Note: the PDK is modified. The flow below ran on ASAP7 with modified .lib files, in which the cells' delays, pin capacitances and power were randomly rescaled. The results are therefore not those of the original ASAP7. The other PDK files (.lef, .gds, wire RC) are unchanged.

File: src/rtl/mem_port_arbiter.sv
// mem_port_arbiter: round-robin arbiter and sequencer for one shared memory
// port serving the instruction-fetch (IF) and data-memory (DM) requesters.
// A granted transfer holds mem_en for WAIT_CYC cycles, then pulses the
// owner's ack for one cycle. Every output is driven straight from a flop.

module mem_port_arbiter #(
  parameter int ADDR_W   = 16,
  parameter int DATA_W   = 16,
  parameter int WAIT_CYC = 2
) (
  input  logic              clk,
  input  logic              rst_n,
  input  logic              if_req,
  input  logic [ADDR_W-1:0] if_addr,
  output logic [DATA_W-1:0] if_rdata,
  output logic              if_ack,
  input  logic              dm_req,
  input  logic              dm_we,
  input  logic [ADDR_W-1:0] dm_addr,
  input  logic [DATA_W-1:0] dm_wdata,
  output logic [DATA_W-1:0] dm_rdata,
  output logic              dm_ack,
  output logic              mem_en,
  output logic              mem_we,
  output logic [ADDR_W-1:0] mem_addr,
  output logic [DATA_W-1:0] mem_wdata,
  input  logic [DATA_W-1:0] mem_rdata,
  output logic              busy,
  output logic              grant_dm
);

  typedef enum logic [1:0] {
    ST_IDLE   = 2'd0,
    ST_ACCESS = 2'd1,
    ST_RESP   = 2'd2
  } state_e;

  // Counter preload: the last ACCESS cycle is the one where cnt reaches zero.
  localparam logic [3:0] CNT_LOAD = 4'(WAIT_CYC - 1);

  state_e              state_q, state_d;
  logic [3:0]          cnt_q, cnt_d;
  logic                last_dm_q, last_dm_d;
  logic                grant_dm_q, grant_dm_d;
  logic                we_q, we_d;
  logic [ADDR_W-1:0]   addr_q, addr_d;
  logic [DATA_W-1:0]   wdata_q, wdata_d;
  logic [DATA_W-1:0]   if_rdata_q, if_rdata_d;
  logic [DATA_W-1:0]   dm_rdata_q, dm_rdata_d;
  logic                mem_en_q, mem_en_d;
  logic                mem_we_q, mem_we_d;
  logic                busy_q, busy_d;
  logic                if_ack_q, if_ack_d;
  logic                dm_ack_q, dm_ack_d;
  logic                pick_dm_s;

  // Next-state logic: arbitration, request latching, wait counting, read capture.
  always_comb begin
    state_d    = state_q;
    cnt_d      = cnt_q;
    last_dm_d  = last_dm_q;
    grant_dm_d = grant_dm_q;
    we_d       = we_q;
    addr_d     = addr_q;
    wdata_d    = wdata_q;
    if_rdata_d = if_rdata_q;
    dm_rdata_d = dm_rdata_q;
    pick_dm_s  = 1'b0;

    case (state_q)
      ST_IDLE: begin
        if (if_req || dm_req) begin
          // On a tie, the side that did not win last time gets the port.
          pick_dm_s  = dm_req && (!if_req || !last_dm_q);
          grant_dm_d = pick_dm_s;
          last_dm_d  = pick_dm_s;
          addr_d     = pick_dm_s ? dm_addr : if_addr;
          we_d       = pick_dm_s && dm_we;
          wdata_d    = pick_dm_s ? dm_wdata : {DATA_W{1'b0}};
          cnt_d      = CNT_LOAD;
          state_d    = ST_ACCESS;
        end else begin
          state_d = ST_IDLE;
        end
      end
      ST_ACCESS: begin
        if (cnt_q != 4'd0) begin
          cnt_d = cnt_q - 4'd1;
        end else begin
          // Last access cycle: memory data is valid, capture for the owner.
          if (!we_q) begin
            if (grant_dm_q) begin
              dm_rdata_d = mem_rdata;
            end else begin
              if_rdata_d = mem_rdata;
            end
          end else begin
            dm_rdata_d = dm_rdata_q;
          end
          state_d = ST_RESP;
        end
      end
      ST_RESP: begin
        state_d = ST_IDLE;
      end
      default: begin
        state_d = ST_IDLE;
      end
    endcase

    // Output flops are loaded from the next state so they line up with it.
    mem_en_d = (state_d == ST_ACCESS);
    mem_we_d = mem_en_d && we_d;
    busy_d   = (state_d != ST_IDLE);
    if_ack_d = (state_d == ST_RESP) && !grant_dm_d;
    dm_ack_d = (state_d == ST_RESP) && grant_dm_d;
  end

  // State and output registers with asynchronous clear.
  always_ff @(posedge clk or negedge rst_n) begin
    if (!rst_n) begin
      state_q    <= ST_IDLE;
      cnt_q      <= 4'd0;
      last_dm_q  <= 1'b0;
      grant_dm_q <= 1'b0;
      we_q       <= 1'b0;
      addr_q     <= {ADDR_W{1'b0}};
      wdata_q    <= {DATA_W{1'b0}};
      if_rdata_q <= {DATA_W{1'b0}};
      dm_rdata_q <= {DATA_W{1'b0}};
      mem_en_q   <= 1'b0;
      mem_we_q   <= 1'b0;
      busy_q     <= 1'b0;
      if_ack_q   <= 1'b0;
      dm_ack_q   <= 1'b0;
    end else begin
      state_q    <= state_d;
      cnt_q      <= cnt_d;
      last_dm_q  <= last_dm_d;
      grant_dm_q <= grant_dm_d;
      we_q       <= we_d;
      addr_q     <= addr_d;
      wdata_q    <= wdata_d;
      if_rdata_q <= if_rdata_d;
      dm_rdata_q <= dm_rdata_d;
      mem_en_q   <= mem_en_d;
      mem_we_q   <= mem_we_d;
      busy_q     <= busy_d;
      if_ack_q   <= if_ack_d;
      dm_ack_q   <= dm_ack_d;
    end
  end

  assign mem_en    = mem_en_q;
  assign mem_we    = mem_we_q;
  assign mem_addr  = addr_q;
  assign mem_wdata = wdata_q;
  assign if_rdata  = if_rdata_q;
  assign dm_rdata  = dm_rdata_q;
  assign if_ack    = if_ack_q;
  assign dm_ack    = dm_ack_q;
  assign busy      = busy_q;
  assign grant_dm  = grant_dm_q;

endmodule

File: config.mk
export PLATFORM = asap7
export DESIGN_NAME = mem_port_arbiter
export DESIGN_NICKNAME = d
export VERILOG_FILES = /design/src/rtl/mem_port_arbiter.sv
export SDC_FILE = /design/constraint.sdc
export NUM_CORES = 1
export LEC_CHECK = 0
export ABC_CLOCK_PERIOD_IN_PS = 170
export BC_NLDM_LIB_FILES = /design/modified/asap7sc7p5t_AO_RVT_FF_nldm_211120.lib /design/modified/asap7sc7p5t_INVBUF_RVT_FF_nldm_220122.lib /design/modified/asap7sc7p5t_OA_RVT_FF_nldm_211120.lib /design/modified/asap7sc7p5t_SIMPLE_RVT_FF_nldm_211120.lib /design/modified/asap7sc7p5t_SEQ_RVT_FF_nldm_220123.lib
export BUFFER_PORTS_ARGS = -buffer_cell BUFx3_ASAP7_75t_R
export CORE_MARGIN = 2.5
export CORE_UTILIZATION = 35
export CORNER = BC
export CTS_CLUSTER_SIZE = 8
export DETAILED_ROUTE_END_ITERATION = 10
export PLACE_DENSITY = 0.62
export SLEW_MARGIN = 10
export SYNTH_ARGS = -nofsm -noshare
export SYNTH_HDL_FRONTEND = slang
export SYNTH_SLANG_ARGS = --single-unit
File: constraint.sdc
# times in ps, capacitances in fF
create_clock -name clk -period 170 [get_ports clk]
set_input_delay 0 -clock clk [delete_from_list [all_inputs] [get_ports clk]]
set_output_delay 0 -clock clk [all_outputs]
set_load 0.5 [all_outputs]
File: asap7_excerpts/config.mk
# Some lines of asap7/config.mk
# A value set with ?= is a default, which the design's own settings replace.
export DONT_USE_CELLS          = *x1p*_ASAP7* *xp*_ASAP7*
export DONT_USE_CELLS          += SDF* ICG*
export PLACE_DENSITY ?= 0.60
export MIN_ROUTING_LAYER       ?= M2
export MIN_CLK_ROUTING_LAYER   ?= M4
export MAX_ROUTING_LAYER       ?= M7
File: asap7_excerpts/tech.lef
# Some lines of asap7/lef/asap7_tech_1x_201209.lef
LAYER M1
  TYPE ROUTING ;
  DIRECTION VERTICAL ;
  PITCH 0.036 ;
  WIDTH 0.018 ;
END M1
LAYER M2
  TYPE ROUTING ;
  DIRECTION HORIZONTAL ;
  WIDTH 0.018 ;
  PITCH 0.045 0.036 ;
END M2
LAYER M3
  TYPE ROUTING ;
  DIRECTION VERTICAL ;
  PITCH 0.036 ;
  WIDTH 0.018 ;
END M3
LAYER M4
  TYPE ROUTING ;
  DIRECTION HORIZONTAL ;
  PITCH 0.048 ;
  WIDTH 0.024 ;
END M4
LAYER M5
  TYPE ROUTING ;
  DIRECTION VERTICAL ;
  PITCH 0.048 ;
  WIDTH 0.024 ;
END M5
LAYER M6
  TYPE ROUTING ;
  DIRECTION HORIZONTAL ;
  PITCH 0.064 ;
  WIDTH 0.032 ;
END M6
LAYER M7
  TYPE ROUTING ;
  DIRECTION VERTICAL ;
  PITCH 0.064 ;
  WIDTH 0.032 ;
  TYPE ROUTING ;
  DIRECTION VERTICAL ;
END M7
# Some lines of asap7/lef/asap7sc7p5t_28_R_1x_220121a.lef
SITE asap7sc7p5t
  CLASS CORE ;
  SIZE 0.054 BY 0.270 ;
END asap7sc7p5t
File: asap7_excerpts/setRC.tcl
# Some lines of asap7/setRC.tcl
# Resistance in kohm and capacitance in fF, per um of wire. Final timing uses extracted values instead.
set_layer_rc -layer M2 -resistance 4.62311E-02 -capacitance 1.84542E-01
set_layer_rc -layer M3 -resistance 3.63251E-02 -capacitance 1.53955E-01
set_layer_rc -layer M4 -resistance 2.03083E-02 -capacitance 1.89434E-01
set_layer_rc -layer M5 -resistance 1.93005E-02 -capacitance 1.71593E-01
set_layer_rc -layer M6 -resistance 1.18619E-02 -capacitance 1.76146E-01
set_layer_rc -layer M7 -resistance 1.25311E-02 -capacitance 1.47030E-01
set_wire_rc -signal -resistance 3.23151E-02 -capacitance 1.73323E-01
set_wire_rc -clock -resistance 5.13971E-02 -capacitance 1.44549E-01
File: asap7_excerpts/modified/cells.lib
/* modified .lib (not the original values) */
/* An excerpt, not the whole library; the values are the modified ones that the flow read. Cells:
   for some kinds of gate, the type with the most total area after synthesis. It also covers part of
   the worst setup path after synthesis. Delay tables are given for some arcs of that path, cut to
   the rows and columns near its slews and loads. Of an arc's conditions, only those that set its
   delay on the path are kept. The other tables are samples, cut to their first index points. All
   files have the units and conditions of the first. Other cells, attributes and tables are omitted.
   */
/* /design/modified/asap7sc7p5t_AO_RVT_FF_nldm_211120.lib (modified) */
library (asap7sc7p5t_AO_RVT_FF_nldm_211120) {
  delay_model : table_lookup;
  capacitive_load_unit (1,ff);
  leakage_power_unit : "1pW";
  time_unit : "1ps";
  voltage_unit : "1V";
  nom_voltage : 0.77;
  lu_table_template (delay_template_7x7_x1) {
    variable_1 : input_net_transition;
    variable_2 : total_output_net_capacitance;
  }
  power_lut_template (power_template_7x7_x1) {
    variable_1 : input_transition_time;
    variable_2 : total_output_net_capacitance;
  }
  cell (AO21x1_ASAP7_75t_R) {
    area : 0.08748;
    leakage_power () {
      value : 100.058;
    }
    pin (Y) {
      direction : output;
      function : "(A1 * A2) + (B)";
      timing () {
        related_pin : "A1";
        timing_sense : positive_unate;
        timing_type : combinational;
        cell_rise (delay_template_7x7_x1) {
          index_1 ("5, 10, 20");
          index_2 ("0.72, 1.44, 2.88");
          values ( \
            "8.98301, 10.6402, 13.6084", \
            "9.62264, 11.2825, 14.2468", \
            "10.6817, 12.3719, 15.3677" \
          );
        }
      }
      internal_power () {
        related_pin : "B";
        when : "(!A1 * !A2)";
        rise_power (power_template_7x7_x1) {
          index_1 ("5, 10, 20");
          index_2 ("0.72, 1.44, 2.88");
          values ( \
            "0.142002, 0.148682, 0.154476", \
            "0.135183, 0.140681, 0.146677", \
            "0.131191, 0.136174, 0.142507" \
          );
        }
      }
    }
    pin (A1) {
      direction : input;
      capacitance : 0.79981;
    }
    pin (A2) {
      direction : input;
      capacitance : 0.818083;
    }
    pin (B) {
      direction : input;
      capacitance : 0.818457;
    }
  }
}
/* /design/modified/asap7sc7p5t_INVBUF_RVT_FF_nldm_220122.lib (modified) */
library (asap7sc7p5t_INVBUF_RVT_FF_nldm_211120) {
  lu_table_template (delay_template_7x7_x1) {
    variable_1 : input_net_transition;
    variable_2 : total_output_net_capacitance;
  }
  power_lut_template (power_template_7x7_x1) {
    variable_1 : input_transition_time;
    variable_2 : total_output_net_capacitance;
  }
  cell (BUFx2_ASAP7_75t_R) {
    area : 0.0729;
    pin (Y) {
      direction : output;
      function : "A";
      timing () {
        related_pin : "A";
        timing_sense : positive_unate;
        timing_type : combinational;
        cell_rise (delay_template_7x7_x1) {
          index_1 ("10, 20, 40");
          index_2 ("5.76, 11.52");
          values ( \
            "27.6447, 37.9637", \
            "31.2462, 41.5637", \
            "36.2966, 46.7125" \
          );
        }
      }
    }
    pin (A) {
      direction : input;
      capacitance : 0.559731;
    }
  }
  cell (BUFx6f_ASAP7_75t_R) {
    area : 0.1458;
    leakage_power () {
      value : 315.725;
    }
    pin (Y) {
      direction : output;
      function : "A";
    }
    pin (A) {
      direction : input;
      capacitance : 1.29317;
    }
  }
  cell (INVx1_ASAP7_75t_R) {
    area : 0.04374;
    leakage_power () {
      value : 34.8993;
    }
    pin (Y) {
      direction : output;
      function : "!A";
      timing () {
        related_pin : "A";
        timing_sense : negative_unate;
        timing_type : combinational;
        cell_rise (delay_template_7x7_x1) {
          index_1 ("5, 10");
          index_2 ("0.72, 1.44, 2.88");
          values ( \
            "3.65512, 5.04493, 7.76641", \
            "4.69528, 6.22841, 8.93762" \
          );
        }
      }
      internal_power () {
        related_pin : "A";
        rise_power (power_template_7x7_x1) {
          index_1 ("5, 10, 20");
          index_2 ("0.72, 1.44");
          values ( \
            "0.112402, 0.115764", \
            "0.108224, 0.110247", \
            "0.109683, 0.110474" \
          );
        }
      }
    }
    pin (A) {
      direction : input;
      capacitance : 0.799948;
    }
  }
}
/* /design/modified/asap7sc7p5t_OA_RVT_FF_nldm_211120.lib (modified) */
library (asap7sc7p5t_OA_RVT_FF_nldm_211120) {
  lu_table_template (delay_template_7x7_x1) {
    variable_1 : input_net_transition;
    variable_2 : total_output_net_capacitance;
  }
  cell (OA21x2_ASAP7_75t_R) {
    area : 0.10206;
    pin (Y) {
      direction : output;
      function : "(A1 * B) + (A2 * B)";
      timing () {
        related_pin : "B";
        timing_sense : positive_unate;
        timing_type : combinational;
        when : "(A1 * !A2)";
        cell_rise (delay_template_7x7_x1) {
          index_1 ("5, 10, 20");
          index_2 ("1.44, 2.88");
          values ( \
            "17.356, 20.0855", \
            "18.3384, 21.0662", \
            "20.2568, 22.9807" \
          );
        }
      }
    }
    pin (A1) {
      direction : input;
      capacitance : 0.828598;
    }
    pin (A2) {
      direction : input;
      capacitance : 0.868977;
    }
    pin (B) {
      direction : input;
      capacitance : 0.85267;
    }
  }
  cell (OA22x2_ASAP7_75t_R) {
    area : 0.1458;
    leakage_power () {
      value : 147.85;
    }
    pin (Y) {
      direction : output;
      function : "(A1 * B1) + (A1 * B2) + (A2 * B1) + (A2 * B2)";
    }
    pin (A1) {
      direction : input;
      capacitance : 0.818491;
    }
    pin (A2) {
      direction : input;
      capacitance : 0.870452;
    }
    pin (B1) {
      direction : input;
      capacitance : 0.754692;
    }
    pin (B2) {
      direction : input;
      capacitance : 0.828396;
    }
  }
}
/* /design/modified/asap7sc7p5t_SIMPLE_RVT_FF_nldm_211120.lib (modified) */
library (asap7sc7p5t_SIMPLE_RVT_FF_nldm_250407) {
  lu_table_template (delay_template_7x7) {
    variable_1 : input_net_transition;
    variable_2 : total_output_net_capacitance;
  }
  cell (AND2x2_ASAP7_75t_R) {
    area : 0.08748;
    cell_leakage_power : 55.7476;
    leakage_power () {
      value : 55.7476;
    }
    pin (Y) {
      direction : output;
      function : "(A * B)";
    }
    pin (A) {
      direction : input;
      capacitance : 0.537251;
    }
    pin (B) {
      direction : input;
      capacitance : 0.54816;
    }
  }
  cell (AND4x1_ASAP7_75t_R) {
    area : 0.10206;
    pin (Y) {
      direction : output;
      function : "(A * B * C * D)";
      timing () {
        related_pin : "C";
        timing_sense : positive_unate;
        timing_type : combinational;
        cell_rise (delay_template_7x7) {
          index_1 ("10, 20");
          index_2 ("1.44, 2.88, 5.76");
          values ( \
            "18.1536, 21.6821, 27.812", \
            "19.197, 22.7228, 28.8592" \
          );
        }
      }
      timing () {
        related_pin : "D";
        timing_sense : positive_unate;
        timing_type : combinational;
        cell_rise (delay_template_7x7) {
          index_1 ("20, 40");
          index_2 ("1.44, 2.88");
          values ( \
            "19.025, 22.5526", \
            "20.1255, 23.7112" \
          );
        }
      }
    }
    pin (A) {
      direction : input;
      capacitance : 0.62471;
    }
    pin (B) {
      direction : input;
      capacitance : 0.583166;
    }
    pin (C) {
      direction : input;
      capacitance : 0.581505;
    }
    pin (D) {
      direction : input;
      capacitance : 0.598553;
    }
  }
  cell (NAND2x1_ASAP7_75t_R) {
    area : 0.08748;
    cell_leakage_power : 58.4182;
    leakage_power () {
      value : 58.4182;
    }
    pin (Y) {
      direction : output;
      function : "(!A) + (!B)";
      timing () {
        related_pin : "A";
        timing_sense : negative_unate;
        timing_type : combinational;
        cell_rise (delay_template_7x7) {
          index_1 ("5, 10, 20");
          index_2 ("0.72, 1.44, 2.88");
          values ( \
            "6.9019, 8.68391, 12.1479", \
            "8.36064, 10.1533, 13.6409", \
            "10.9419, 13.0749, 16.7" \
          );
        }
      }
    }
    pin (A) {
      direction : input;
      capacitance : 1.21925;
    }
    pin (B) {
      direction : input;
      capacitance : 1.22102;
    }
  }
  cell (NOR2x1_ASAP7_75t_R) {
    area : 0.08748;
    cell_leakage_power : 35.7809;
    leakage_power () {
      value : 35.7809;
    }
    pin (Y) {
      direction : output;
      function : "(!A * !B)";
      timing () {
        related_pin : "A";
        timing_sense : negative_unate;
        timing_type : combinational;
        cell_rise (delay_template_7x7) {
          index_1 ("5, 10");
          index_2 ("0.72, 1.44, 2.88");
          values ( \
            "8.23732, 10.5307, 15.0163", \
            "9.71692, 12.0835, 16.5916" \
          );
        }
      }
    }
    pin (A) {
      direction : input;
      capacitance : 1.19838;
    }
    pin (B) {
      direction : input;
      capacitance : 1.21461;
    }
  }
  cell (OR2x2_ASAP7_75t_R) {
    area : 0.08748;
    cell_leakage_power : 105.731;
    leakage_power () {
      value : 105.731;
    }
    pin (Y) {
      direction : output;
      function : "(A) + (B)";
      timing () {
        related_pin : "B";
        timing_sense : positive_unate;
        timing_type : combinational;
        cell_rise (delay_template_7x7) {
          index_1 ("10, 20, 40");
          index_2 ("1.44, 2.88");
          values ( \
            "18.202, 21.0402", \
            "21.5614, 24.3963", \
            "26.2367, 29.1481" \
          );
        }
      }
    }
    pin (A) {
      direction : input;
      capacitance : 0.620049;
    }
    pin (B) {
      direction : input;
      capacitance : 0.617805;
    }
  }
  cell (TIEHIx1_ASAP7_75t_R) {
    area : 0.04374;
    cell_leakage_power : 0.735119;
    leakage_power () {
      value : 0.735119;
    }
    pin (H) {
      direction : output;
      function : "1";
    }
  }
}
/* /design/modified/asap7sc7p5t_SEQ_RVT_FF_nldm_220123.lib (modified) */
library (asap7sc7p5t_SEQ_RVT_FF_nldm_220123) {
  lu_table_template (delay_template_7x7) {
    variable_1 : input_net_transition;
    variable_2 : total_output_net_capacitance;
  }
  power_lut_template (passive_power_template_7x1) {
    variable_1 : input_transition_time;
  }
  cell (DFFASRHQNx1_ASAP7_75t_R) {
    area : 0.37908;
    leakage_power () {
      value : 207.831;
    }
    pin (QN) {
      direction : output;
      function : "IQN";
      timing () {
        related_pin : "CLK";
        timing_sense : non_unate;
        timing_type : rising_edge;
        cell_rise (delay_template_7x7) {
          index_1 ("5, 10, 20");
          index_2 ("1.44, 2.88, 5.76");
          values ( \
            "39.6663, 45.3793, 54.8637", \
            "41.161, 46.8767, 56.3592", \
            "43.815, 49.5303, 59.0157" \
          );
        }
      }
    }
    pin (CLK) {
      direction : input;
      capacitance : 0.588688;
      internal_power () {
        when : "(!D * !RESETN * !SETN * !QN)";
        rise_power (passive_power_template_7x1) {
          index_1 ("5, 10, 20");
          values ( \
            "0.324465, 0.31977, 0.315223" \
          );
        }
      }
    }
    pin (D) {
      direction : input;
      capacitance : 0.729412;
    }
    pin (RESETN) {
      direction : input;
      capacitance : 0.939404;
    }
    pin (SETN) {
      direction : input;
      capacitance : 1.36242;
    }
    ff (IQN,IQNN) {
      clear : "!SETN";
      clocked_on : "CLK";
      next_state : "!D";
      preset : "!RESETN";
    }
  }
}
Results with the modified .lib:
The excerpt's cells in the synthesized netlist:

Instances and area
* DFFASRHQNx1: count 77, area of all instances 29.189 um2
* INVx1: count 75, area of all instances 3.280 um2
* AO21x1: count 34, area of all instances 2.974 um2
* OA22x2: count 16, area of all instances 2.333 um2
* OA21x2: count 19, area of all instances 1.939 um2
* AND2x2: count 19, area of all instances 1.662 um2
* NOR2x1: count 16, area of all instances 1.400 um2
* OR2x2: count 16, area of all instances 1.400 um2
* BUFx6f: count 4, area of all instances 0.583 um2
* BUFx2: count 6, area of all instances 0.437 um2
* NAND2x1: count 4, area of all instances 0.350 um2
* AND4x1: count 3, area of all instances 0.306 um2
* TIEHIx1: count 1, area of all instances 0.044 um2
* other types (16): count 44, area of all instances 5.482 um2
* total: count 334, area of all instances 51.380 um2

Slew, load and delay along the worst setup path after synthesis:

Ideal clock, no wire load.

* path kind: flip-flop to flip-flop
* clock arrival at the launching flip-flop: 0.0 ps

Arcs
* DFFASRHQNx1: arc CLK to QN, edges rise to rise, input slew 0.0 ps, load capacitance 3.85 fF, cell delay 47.1 ps
* AND4x1: arc D to Y, edges rise to rise, input slew 32.3 ps, load capacitance 1.73 fF, cell delay 20.4 ps
* AND4x1: arc C to Y, edges rise to rise, input slew 12.2 ps, load capacitance 4.27 fF, cell delay 24.9 ps
* BUFx2: arc A to Y, edges rise to rise, input slew 22.5 ps, load capacitance 6.18 fF, cell delay 32.6 ps
* OR2x2: arc B to Y, edges rise to rise, input slew 28.5 ps, load capacitance 0.85 fF, cell delay 22.4 ps
* OA21x2: arc B to Y, edges rise to rise, input slew 8.2 ps, load capacitance 0.73 fF, cell delay 16.6 ps

* arrival time: 164.0 ps
* data required time: 155.6 ps
* setup slack: -8.4 ps

Results with the modified .lib:
==> impl_metrics.csv <==
group,metric,value,unit
run_status,outcome,"finished with violations",
run_status,failed_checks,"setup timing",
clock_network,insertion_delay,65,ps
logic_synthesis,synth_area_leaders,"DFFASRHQNx1 (57%), INVx1 (6.4%), AO21x1 (5.8%)",
worst_setup_path,crit_type,"reg -> reg",
worst_setup_path,crit_path_start,"state_q[1]$_DFF_PN0_",
final_layout,finish.instance_area,90.8,sq um
worst_setup_path,crit_fanout,5,
detailed_routing,wirelength,1730,um
sta,hold_viol,0,
clock_network,cts_tree,"done",
grt,grt_overflow_total,0,
clock_network,clkSlewWorstSetupHoldPaths,27,ps
logic_synthesis,synth_top_area_share,56.8,%
logic_synthesis,synth-seq-cells,77,
sta,skew,3.91,ps
worst_setup_path,worstPathRequired,222,ps
floorplanning,die_y,17.1,um
logic_synthesis,synth_largest_area_cell,"DFFASRHQNx1",
logic_synthesis,syn_area_per_cell,0.154,sq um
detailed_routing,drtPass1Iterations,4,
worst_setup_path,endpoint_kind,"register",
detailed_routing,routed_via_density,5.52,
power_and_ir_drop,pwr-share-seq,32.8,%
placed_design,port_buffers,138,
floorplanning,num_rows,44,
power_and_ir_drop,cellLeakagePower,53.2,nW
clock_network,ctsHtreeMaxLevel,3,
worst_setup_path,cp.arrival,228,ps
sta,worstMarginPinSlew,133,ps
sta,finalMaxSlewViolations,0,
worst_setup_path,reg2reg_from,"state_q[1]$_DFF_PN0_",
detailed_routing,via_count,5021,
power_and_ir_drop,vdd_ir_drop_max,8.66,mV
worst_hold_path,hold_class,"in -> reg",
clock_network,cts_buffer_depth,2,
power_and_ir_drop,comb_power_share,55.6,%
job,cap_violations,0,
detailed_routing,drt_iter0_markers,88,
logic_synthesis,synth-main-ff-cell,"DFFASRHQNx1",
grt,grt_start_max_net_pins,28,
logic_synthesis,async_flop_share,100,%
placed_design,dpl.hpwl,1110,um
power_and_ir_drop,powerDensity,43700,nW/um^2
sta,min_period,176,ps
floorplanning,num_io_pins,139,
placed_design,place_congestion,0.548,
detailed_routing,routedWlPerCell,1.90,um
detailed_routing,drtAntennaViolNets,0,
logic_synthesis,yosysWarnings,1,
logic_synthesis,yosysMostFrequentCell,"DFFASRHQNx1",
sta,fmax,5.68,GHz
grt,first_global_vias,4432,
final_layout,fin_util,63.5,%
sta,setup_viol,32,
logic_synthesis,netlist_top_cells_count,"DFFASRHQNx1 (77), INVx1 (75), AO21x1 (34)",
power_and_ir_drop,swShare,35.4,%
power_and_ir_drop,p_int,2.56,mW
sta,whs,6.55,ps
power_and_ir_drop,switching_power,1.41,mW
clock_network,cts_root_buf,"BUFx4",
detailed_routing,drc,0,
power_and_ir_drop,clkPwrFrac,11.6,%
grt,grt_pass1_wl,2430,um
final_layout,drive_gt1_share,63.1,%
clock_network,numCtsBuffers,9,
sta,rsz0062_at_grt,"true",
grt,grt.total_usage,6.51,%
floorplanning,fp.coreArea,143,sq um
sta,slew_headroom,58.5,%
placed_design,place_area,70.7,sq um
sta,min_period_over_period,103,%
logic_synthesis,synthCells,334,
logic_synthesis,seq_area_frac_synth,56.8,%
worst_setup_path,crit_path_start_kind,"register",
logic_synthesis,synth_cell_types,29,
final_layout,nets,887,
final_layout,num_antenna_cells,0,
logic_synthesis,synth.cell_area,51.4,sq um
final_layout,synthToLayoutAreaGrowth,76.7,%
sta,fin_ws,-5.94,ps
floorplanning,start_util,35.9,%
power_and_ir_drop,report.power.total,3.97,mW
worst_hold_path,min_from,"if_req",
clock_network,cts.sinks,77,
floorplanning,die_w,17.1,um
floorplanning,die_area,293,sq um
[final cells by class]
| type | count | area (sq um) |
|---|---|---|
| Multi-Input combinational cell | 164 | 17.2 |
| Fill cell | 682 | 52.3 |
| Tie cell | 77 | 3.37 |
| Timing Repair Buffer | 413 | 33.5 |
| Clock inverter | 3 | 0.233 |
| Inverter | 76 | 3.35 |
| Sequential cell | 77 | 29.2 |
| Tap cell | 88 | 2.57 |
| Clock buffer | 12 | 1.36 |
[repair_timing]
item / 4_1_cts / 5_1_grt
endpoints found under the setup margin: 53 / 62
gates cloned: 2 / 1
hold buffers: 136 / 101
gates resized for setup: 5 / 14
hold endpoints to repair: 98 / 37
setup buffers: 2 / 2
pin swaps: 4 / 7
[critical path: stages, from the launching register on]
cell and delay (ps):
DFFASRHQNx1 56, BUFx3 25, BUFx3 20, NAND2x1 13
OR4x1 40, OAI21x1 8
[sequential cells by signal, summed over array words and instances (netlist names), 2 cells and up]
| register | count |
|---|---|
| dm_rdata | 16 |
| if_rdata | 16 |
| mem_addr | 16 |
| mem_wdata | 16 |
| cnt_q | 4 |
| state_q | 2 |
[cells in the final DEF (no fill, tap or decap), types with 2 or more instances in the layout]
master / Yosys / routed
AND2x2: 19 / 19
AND3x1: 2 / 2
AND4x1: 3 / 2
AO21x1: 34 / 33
AO22x1: 17 / 9
AO22x2: 0 / 8
BUFx2: 6 / 238
BUFx3: 2 / 161
BUFx4: 0 / 9
BUFx4f: 3 / 2
BUFx6f: 4 / 14
DFFASRHQNx1: 77 / 77
INVx1: 75 / 74
INVx2: 1 / 3
INVx4: 0 / 2
NAND2x1: 4 / 4
NOR2x1: 16 / 16
OA211x2: 3 / 4
OA21x2: 19 / 19
OA22x2: 16 / 16
OAI21x1: 3 / 3
OR2x2: 16 / 16
OR3x1: 4 / 3
TIEHIx1: 1 / 77
[metrics by stage]
step | std cells | setup TNS, ps | worst slack (ps)
after floorplan | 410 | -103 | -5.23
after global placement | 651 | -12.6 | -8.63
after detailed placement | 651 | -22.9 | -10.1
after CTS | 806 | -65.2 | -7.77
after global routing | 910 | -264 | -10.3
final | 910 | -94.9 | -5.94
[power groups by stage]
stage	clock network (mW)	logic, mW	registers, mW
6_report	0.460	2.20	1.30
5_1_grt	0.488	2.31	1.32
4_1_cts	0.469	2.08	1.30
3_5_place_dp	0	1.97	1.32
3_3_place_gp	0	1.96	1.32
2_1_floorplan	0	1.23	1.31
[worst paths after layout]
path                            slack [ps]                        end  depth (start not counted)
max in group asynchronous              104       state_q[0]$_DFF_PN0_                          5
worst min-delay path                     7         grant_dm$_DFF_PN0_                          6
worst max register to register          -6       cnt_q[2]$_DFFE_PN0P_                          5
worst max-delay path                    -6       cnt_q[2]$_DFFE_PN0P_                          5
min in group asynchronous                7   dm_rdata[15]$_DFFE_PN0P_                          5
worst min register to register          43  mem_wdata[14]$_DFFE_PN0P_                          2
[layer usage]
layer,track usage [%],wire length [um],vias to the layer above
M1,-,-,1952
M2,13.3,591,2649
M3,12.2,820,336
M4,3.88,233,84
M5,2.63,83,0
M6,0,0,0
M7,0,0,-
[logic make-up (layout without fill, tap and decap cells)]
family          count (synthesis)  in the layout  synth area share (%)
compound gates                 94             95                  20.3
buf+inv                        93            504                  10.5
flops                          77             77                  56.8
simple gates                   69             69                  12.3
other cells                     1             77                0.0851
No activity file was read; power rests on OpenSTA's default activity.
